==> src/rtl/oqpsk_pkg.sv <==
// Shared definitions for the OQPSK transmit path: sequencer state encoding and
// the pacing defaults that the modulator is built against.
package oqpsk_pkg;

    typedef enum logic [1:0] {
        IDLE  = 2'd0,
        PRIME = 2'd1,
        RUN   = 2'd2,
        FLUSH = 2'd3
    } state_e;

    localparam int SPS_DEF   = 32;
    localparam int TAIL_DEF  = 64;
    localparam int DIV_W_DEF = 8;

endpackage

==> src/rtl/oqpsk_sample_div.sv <==
// Programmable sample-request divider: one REQ pulse every (div+1) enabled
// clocks, starting from a cleared count.
module oqpsk_sample_div
    import oqpsk_pkg::*;
#(
    parameter int DIV_W = DIV_W_DEF
) (
    input  logic             clk,
    input  logic             rst,
    input  logic             clr,
    input  logic             en,
    input  logic [DIV_W-1:0] div,
    output logic             req
);

    logic [DIV_W-1:0] cnt_q;
    logic [DIV_W-1:0] cnt_d;

    always_comb begin
        req   = en && (cnt_q == div);
        cnt_d = cnt_q;
        if (clr) begin
            cnt_d = '0;
        end else if (en) begin
            cnt_d = req ? '0 : cnt_q + 1'b1;
        end
    end

    always_ff @(posedge clk or posedge rst) begin
        if (rst) begin
            cnt_q <= '0;
        end else begin
            cnt_q <= cnt_d;
        end
    end

endmodule

==> src/rtl/oqpsk_tx_sequencer.sv <==
// Feeds the OQPSK modulator: accepts words over valid/ready, serializes them
// MSB-first at SPS sample requests per bit, then drains the filter with zeros.
module oqpsk_tx_sequencer
    import oqpsk_pkg::*;
#(
    parameter int WORD_W = 32,
    parameter int SPS    = SPS_DEF,
    parameter int TAIL   = TAIL_DEF,
    parameter int DIV_W  = DIV_W_DEF
) (
    input  logic              ACK,
    input  logic              RST,
    input  logic              START,
    input  logic [DIV_W-1:0]  DIV,
    input  logic [WORD_W-1:0] WORD_DATA,
    input  logic              WORD_LAST,
    input  logic              WORD_VALID,
    output logic              WORD_READY,
    output logic              REQ_SAMPLE,
    output logic              EN,
    output logic              BIT_OUT,
    output logic              BUSY,
    output logic              DONE,
    output logic              UNDERRUN
);

    localparam int SCNT_W = (SPS > 1) ? $clog2(SPS) : 1;
    localparam int BCNT_W = (WORD_W > 1) ? $clog2(WORD_W) : 1;
    localparam int TCNT_W = (TAIL > 1) ? $clog2(TAIL) : 1;

    state_e              state_q, state_d;
    logic [DIV_W-1:0]    div_q, div_d;
    logic [WORD_W-1:0]   sh_q, sh_d;
    logic [WORD_W-1:0]   hold_q, hold_d;
    logic                hold_full_q, hold_full_d;
    logic                hold_last_q, hold_last_d;
    logic                cur_last_q, cur_last_d;
    logic                last_seen_q, last_seen_d;
    logic [SCNT_W-1:0]   samp_q, samp_d;
    logic [BCNT_W-1:0]   bit_q, bit_d;
    logic [TCNT_W-1:0]   tail_q, tail_d;
    logic                underrun_q, underrun_d;
    logic                done_q, done_d;

    logic                div_en;
    logic                req;
    logic                accept;
    logic                bit_adv;
    logic                word_end;

    assign div_en = (state_q == RUN) || (state_q == FLUSH);

    oqpsk_sample_div #(
        .DIV_W (DIV_W)
    ) u_div (
        .clk (ACK),
        .rst (RST),
        .clr (!div_en),
        .en  (div_en),
        .div (div_q),
        .req (req)
    );

    assign WORD_READY = (state_q == PRIME) ||
                        ((state_q == RUN) && !hold_full_q && !last_seen_q);
    assign accept     = WORD_VALID && WORD_READY;
    assign bit_adv    = req && (samp_q == SCNT_W'(SPS - 1));
    assign word_end   = bit_adv && (bit_q == BCNT_W'(WORD_W - 1));

    always_comb begin
        state_d     = state_q;
        div_d       = div_q;
        sh_d        = sh_q;
        hold_d      = hold_q;
        hold_full_d = hold_full_q;
        hold_last_d = hold_last_q;
        cur_last_d  = cur_last_q;
        last_seen_d = last_seen_q;
        samp_d      = samp_q;
        bit_d       = bit_q;
        tail_d      = tail_q;
        underrun_d  = underrun_q;
        done_d      = 1'b0;

        case (state_q)
            IDLE: begin
                if (START) begin
                    state_d     = PRIME;
                    div_d       = DIV;
                    underrun_d  = 1'b0;
                    hold_full_d = 1'b0;
                    hold_last_d = 1'b0;
                    cur_last_d  = 1'b0;
                    last_seen_d = 1'b0;
                    samp_d      = '0;
                    bit_d       = '0;
                    tail_d      = '0;
                end
            end
            PRIME: begin
                if (accept) begin
                    sh_d        = WORD_DATA;
                    cur_last_d  = WORD_LAST;
                    last_seen_d = WORD_LAST;
                    state_d     = RUN;
                end
            end
            RUN: begin
                if (accept) begin
                    hold_d      = WORD_DATA;
                    hold_last_d = WORD_LAST;
                    hold_full_d = 1'b1;
                    last_seen_d = last_seen_q | WORD_LAST;
                end
                if (req) begin
                    samp_d = bit_adv ? '0 : samp_q + 1'b1;
                end
                if (bit_adv) begin
                    bit_d = word_end ? '0 : bit_q + 1'b1;
                    sh_d  = sh_q << 1;
                end
                if (word_end) begin
                    if (hold_full_q) begin
                        sh_d        = hold_q;
                        cur_last_d  = hold_last_q;
                        hold_full_d = accept;
                    end else if (accept) begin
                        // Word arriving on the boundary edge goes straight to the shifter.
                        sh_d        = WORD_DATA;
                        cur_last_d  = WORD_LAST;
                        hold_full_d = 1'b0;
                    end else if (cur_last_q) begin
                        state_d = FLUSH;
                    end else begin
                        underrun_d = 1'b1;
                        state_d    = FLUSH;
                    end
                end
            end
            FLUSH: begin
                if (req) begin
                    if (tail_q == TCNT_W'(TAIL - 1)) begin
                        tail_d  = '0;
                        state_d = IDLE;
                        done_d  = 1'b1;
                    end else begin
                        tail_d = tail_q + 1'b1;
                    end
                end
            end
            default: state_d = IDLE;
        endcase
    end

    always_ff @(posedge ACK or posedge RST) begin
        if (RST) begin
            state_q     <= IDLE;
            div_q       <= '0;
            sh_q        <= '0;
            hold_q      <= '0;
            hold_full_q <= 1'b0;
            hold_last_q <= 1'b0;
            cur_last_q  <= 1'b0;
            last_seen_q <= 1'b0;
            samp_q      <= '0;
            bit_q       <= '0;
            tail_q      <= '0;
            underrun_q  <= 1'b0;
            done_q      <= 1'b0;
        end else begin
            state_q     <= state_d;
            div_q       <= div_d;
            sh_q        <= sh_d;
            hold_q      <= hold_d;
            hold_full_q <= hold_full_d;
            hold_last_q <= hold_last_d;
            cur_last_q  <= cur_last_d;
            last_seen_q <= last_seen_d;
            samp_q      <= samp_d;
            bit_q       <= bit_d;
            tail_q      <= tail_d;
            underrun_q  <= underrun_d;
            done_q      <= done_d;
        end
    end

    assign REQ_SAMPLE = req;
    assign EN         = div_en;
    assign BIT_OUT    = (state_q == RUN) && sh_q[WORD_W-1];
    assign BUSY       = (state_q != IDLE);
    assign DONE       = done_q;
    assign UNDERRUN   = underrun_q;

endmodule

==> config.mk <==
export PLATFORM = ihp-sg13g2
export DESIGN_NAME = oqpsk_tx_sequencer
export DESIGN_NICKNAME = d
export VERILOG_FILES = /design/src/rtl/oqpsk_pkg.sv /design/src/rtl/oqpsk_sample_div.sv /design/src/rtl/oqpsk_tx_sequencer.sv
export SDC_FILE = /design/constraint.sdc
export NUM_CORES = 1
export LEC_CHECK = 0
export BUFFER_PORTS_ARGS = -buffer_cell sg13g2_buf_2
export CAP_MARGIN = 20
export CORE_MARGIN = 20
export CORE_UTILIZATION = 57
export CTS_BUF_LIST = sg13g2_buf_8
export DETAILED_ROUTE_END_ITERATION = 12
export PLACE_DENSITY = 0.79
export REMOVE_ABC_BUFFERS = 1
export SYNTH_ARGS = -nofsm -noshare
export SYNTH_HDL_FRONTEND = slang
export SYNTH_SLANG_ARGS = --single-unit
==> constraint.sdc <==
create_clock -name ACK -period 5.2 [get_ports ACK]
set_input_delay 1.04 -clock ACK [delete_from_list [all_inputs] [get_ports ACK]]
set_output_delay 1.04 -clock ACK [all_outputs]
set_load 0.02 [all_outputs]
### Yosys cells after proc, flatten, opt, wreduce, memory -nomap -nowiden

Cells that the tools add are included.

* bits of input ports: 45
* output and inout port bits: 7
* register bits after elaboration: 104
* word-level logic and storage cells: 115

* multiplexer cells: 49
* reduce and logical (&&, ||, !) cells: 29
* bitwise operators: 1
* equal/unequal tests: 18
* $add $sub $neg: 4

Operators by type and width (number)
* $mux W32: 5
* $pmux W32 S2: 1
* $mux W5: 5
* $ne A2 B2 Y1 const B: 10
* $pmux W5 S2: 2
* $mux W6: 3
* $mux W1: 17
* $mux W8: 2
* $reduce_and A3 Y1: 5
* $mux W2: 7
* $pmux W6 S2: 1
* $add A5 B1 Y5 const B: 2
* $eq A5 B5 Y1 const B: 2
* $add A8 B1 Y8 const B: 1
* $eq A8 B8 Y1: 1
* $pmux W2 S4: 1
* $reduce_and A2 Y1: 4
* $reduce_bool A2 Y1: 4
* $logic_and A1 B1 Y1: 7
* $reduce_and A7 Y1: 1
* $add A6 B1 Y6 const B: 1
* $eq A6 B6 Y1 const B: 1
* $pmux W1 S2: 3
* $pmux W1 S3: 2
* 10 further kinds: 13

### Logic depth before layout (Yosys ltp)

* depth after elaboration: 10
* mapped depth: 8
* depth with buffers taken out: 6

### Hierarchy

Synthesis repeated with hierarchy kept, for this count alone.

* cell total of the unflattened synthesis: 682
* area total of the unflattened synthesis: 11001.1 um^2

Modules (own cells, without submodules)
* oqpsk_tx_sequencer: seq. area each 4702.9 um^2, times used 1, cells an instance 627, area each 9999.5 um^2
* oqpsk_sample_div: seq. area each 391.9 um^2, times used 1, cells an instance 55, area each 1001.5 um^2

### Least setup slack after synthesis

No wires, ideal clock.

* path type: input to register
* start point: in WORD_VALID
* end point: reg sh_q[1]
* required time: 5.062 ns
* setup slack: 3.161 ns
* stages on the path: 8
* path buffers: 2
* arrival time: 1.901 ns
* cell sequence: buf_1 > nor2b_1 > a22oi_1 > nor2_2 > buf_1 > a21o_1 > a21oi_1 > a221oi_1

* longest elaborated chain between the ends: 5
* elaborated cells between the ends (all ways): 7
* classes of those cells: eq/ne (1); mux (4); reduce/logical (2)

RTL lines
* from (decl): line oqpsk_tx_sequencer.sv:17 `input logic WORD_VALID,`
* $logic_and A1 B1 Y1 *: line oqpsk_tx_sequencer.sv:66 `assign accept = WORD_VALID && WORD_READY;`
* $mux W32: line oqpsk_tx_sequencer.sv:127 `end else if (accept) begin`
* $mux W32: line oqpsk_tx_sequencer.sv:123 `if (hold_full_q) begin`
* $mux W32: line oqpsk_tx_sequencer.sv:122 `if (word_end) begin`
* $pmux W32 S2: line oqpsk_tx_sequencer.sv:85 `case (state_q)`
* to (signal assigned): line oqpsk_tx_sequencer.sv:159 `sh_q <= '0;`
* to (signal assigned): line oqpsk_tx_sequencer.sv:173 `sh_q <= sh_d;`
* to (decl): line oqpsk_tx_sequencer.sv:33 `logic [WORD_W-1:0] sh_q, sh_d;`

Mark *: on every way between the ends. The rest lies on a longest branch, timed or not.
A chain may end at the register's enable or synchronous reset.

### Final worst setup path

* start point: in WORD_VALID
* end point: reg sh_q[10]

Same word-level chain as after synthesis.

==> run_results.csv <==
group,metric,value,unit
setup_path,slowest_stage,"a21oi_1",
floorplanning,ios,52,
yosys,synth_commonest_cells,"104 x dfrbpq_1, 89 x nor2_1, 71 x a21oi_1",
floorplanning,n_tap_cell,0,
timing,slew-limit-headroom,80.0,%
clock_tree,cts_sinks,104,
clock_tree,cts_resized,0,
setup_path,r2r-start,"samp_q[0]",
pwr,clockPowerShare,14.6,%
timing,fmax,412,MHz
run_status,failed_checks,"fanout limit",
layout,stdcell_area,11700,µm²
placed_design,placed_cells,723,
detailed_routing,post_drt_via_cell_ratio,6.49,
floorplanning,start_util,59.0,%
placed_design,dpl_cell_area,11200,µm²
detailed_routing,ant_nets,0,
yosys,yosys.area.top_type,"dfrbpq_1",
layout,layout-drive-gt1-share,9.49,%
clock_tree,cts.htree.levels,4,
yosys,synth_comb_area_leader,"simple AND/OR/NAND/NOR gates",
yosys,synth-main-ff-cell,"dfrbpq_1",
timing,rsz0062_at_grt,"false",
floorplanning,die_x,177,µm
yosys,syn_inst,648,
global_route,grt_antenna_before_repair,0,
floorplanning,die_h,177,µm
global_route,overflow,0,
setup_path,crit_type,"in2reg",
yosys,ys_seq_area_share,47.9,%
timing,fin_setup_tns,0,ns
timing,clock_skew,0.00522,ns
yosys,synth_top_area_share,47.9,%
setup_path,arrival,2.53,ns
run,drv_cap,0,
setup_path,r2r-end,"sh_q[30]",
global_route,grt_pass1_vias,4887,
yosys,synth.distinct_cells,27,
layout,antennaDiodeCount,0,
clock_tree,cts-buffers-inserted,17,
pwr,power_frac_comb,28.7,%
setup_path,rrSetupSlack,2.94,ns
yosys,syn-cell-area,10600,µm²
placed_design,port_buffers,51,
pwr,p_int,2.24,mW
yosys,synth_area_per_cell,16.4,µm²
placed_design,dpl.hpwl,14400,µm
pwr,switching_share,25.5,%
yosys,ys_seq_elements,104,
clock_tree,postCtsSetupRepairBufs,0,
setup_path,crit_fanout,8,
setup_path,r2r_cells,11,
global_route,grt_max_degree,17,
timing,fin_crit,2.43,ns
timing,worst_pin_slew,0.501,ns
clock_tree,clock_latency,0.23,ns
yosys,synth.area.top_cells,"dfrbpq_1 48%, mux2_1 7.3%, nor2_1 6.1%",
layout,area_growth,9.71,%
setup_path,end_kind,"flip-flop",
detailed_routing,wl,18600,µm
hold_path,hold_start,"hold_last_q",
timing,hold_viol_final,0,
setup_path,crit_top_cell,"buf_1",
timing,drv_fanout,1,
setup_path,crit_path_max_incr_delay,0.29,ns
pwr,p_total,3.01,mW
hold_path,hold_path_end,"hold_last_q",
pwr,pwr-share-seq,56.6,%
yosys,synth.area.mux_share,7.33,%
floorplanning,core_area,18000,µm²
yosys,synth_xor_area_share,3.14,%
floorplanning,die_area,31200,µm²
clock_tree,path_clk_slew,0.03,ns
global_route,track_usage,8.27,%
clock_tree,cts_hold_buf,0,
setup_path,cp_cell_sequence,"buf_2, nor2b_1, a22oi_1, a21oi_1, buf_1, buf_1, buf_1, nor2b_1, a21oi_1, a221oi_1",
timing,drv_slew,0,
hold_path,hp-class,"reg2reg",
setup_path,critPathLaunch,"WORD_VALID",
clock_tree,cts_tree,"built",
yosys,yosys.area_share.simple,20.4,%
placed_design,gp_congestion,0.496,
timing,setup_viol,0,
detailed_routing,firstDrtPassIters,4,
pwr,peakVddDrop,4330,µV
detailed_routing,drc,0,
yosys,yosysMostFrequentCell,"dfrbpq_1",
global_route,grt_pass1_wl,30300,µm
pwr,leakage,467,nW
detailed_routing,wire_per_inst,24.9,µm
floorplanning,fp-row-count,35,
yosys,ys.warnings.count,1,
layout,nets,787,
run_status,status,"finished with violations",
clock_tree,cts_buffer_depth,2,
pwr,p_per_area,258,nW/µm²
detailed_routing,dr.first_iter.drc_count,279,
detailed_routing,num_vias,4852,
setup_path,cp.required,5.30,ns
timing,fin_crit_sh,46.7,%
setup_path,startpoint_type,"input pin",
pwr,switchingPower,0.767,mW
yosys,synth_compound_area_share,16.8,%
hold_path,hold_depth,2,
clock_tree,root_buffer,"buf_8",
layout,fin_cells,748,
==> critical path, delay by kind of cell <==
kind	cells	cell delay (ns)
compound gates	4	0.61
simple gates	2	0.21
buf+inv	4	0.68
==> worst max path at each step <==
stage	to	slack (ns)	depth (start not counted)
2_1_floorplan	DONE	2.16	1
3_3_place_gp	sh_q[2]	2.66	10
3_5_place_dp	sh_q[3]	2.56	10
4_1_cts	sh_q[30]	2.79	10
5_1_grt	sh_q[10]	2.62	10
6_report	sh_q[10]	2.77	10
==> routing by layer <==
layer,up-vias,track usage (%),wire length [µm]
Metal1,2513,-,-
Metal2,2220,21.5,10100
Metal3,119,12.6,8050
Metal4,0,0,502
Metal5,-,0,0
==> layout by cell type (no fill, tap or decap), drive strengths merged, types with 24 or more instances in the layout <==
cell type	n
buf	143
dfrbpq	104
nor2	90
a21oi	71
nor2b	67
mux2	43
and2	38
a21o	36
a221oi	31
o21ai	24
==> through the flow <==
step | util (%) | hold slack (ns) | setup WS (ns)
2_1_floorplan | - | 0.268 | 2.16
3_3_place_gp | 62.3 | 0.287 | 2.66
3_5_place_dp | 62.3 | 0.295 | 2.56
4_1_cts | 64.8 | 0.304 | 2.79
5_1_grt | 64.8 | 0.319 | 2.62
6_report | 64.8 | 0.307 | 2.77
==> cell type report <==
class	instances	area (µm²)
fillers	885	6350
flip-flops and latches	104	5090
multi-input cells	483	5080
repair buffers	126	1010
clock buffers	17	401
inverters	10	54.4
clock inverters	8	43.5
==> registers in the layout, summed over array words and instances, names as in the netlist, 2 cells and up <==
name	flops
hold_q	32
tail_q	6
samp_q	5
sh_q	32
state_q	2
bit_q	5
div_q	8
u_div.cnt_q	8
==> power groups by stage <==
stage	Sequential (mW)	Combinational [mW]	Clock (mW)
6_report	1.70	0.866	0.441
5_1_grt	1.73	0.959	0.475
4_1_cts	1.71	0.864	0.450
3_5_place_dp	1.71	0.859	0
3_3_place_gp	1.71	0.821	0
2_1_floorplan	1.69	0.666	0
==> cell families after synthesis <==
| family | Yosys count |
|---|---|
| compound gates | 164 |
| xor+xnor | 23 |
| buf+inv | 61 |
| flops | 104 |
| mux | 43 |
| simple gates | 253 |
Power figures use the tool's default switching activity.
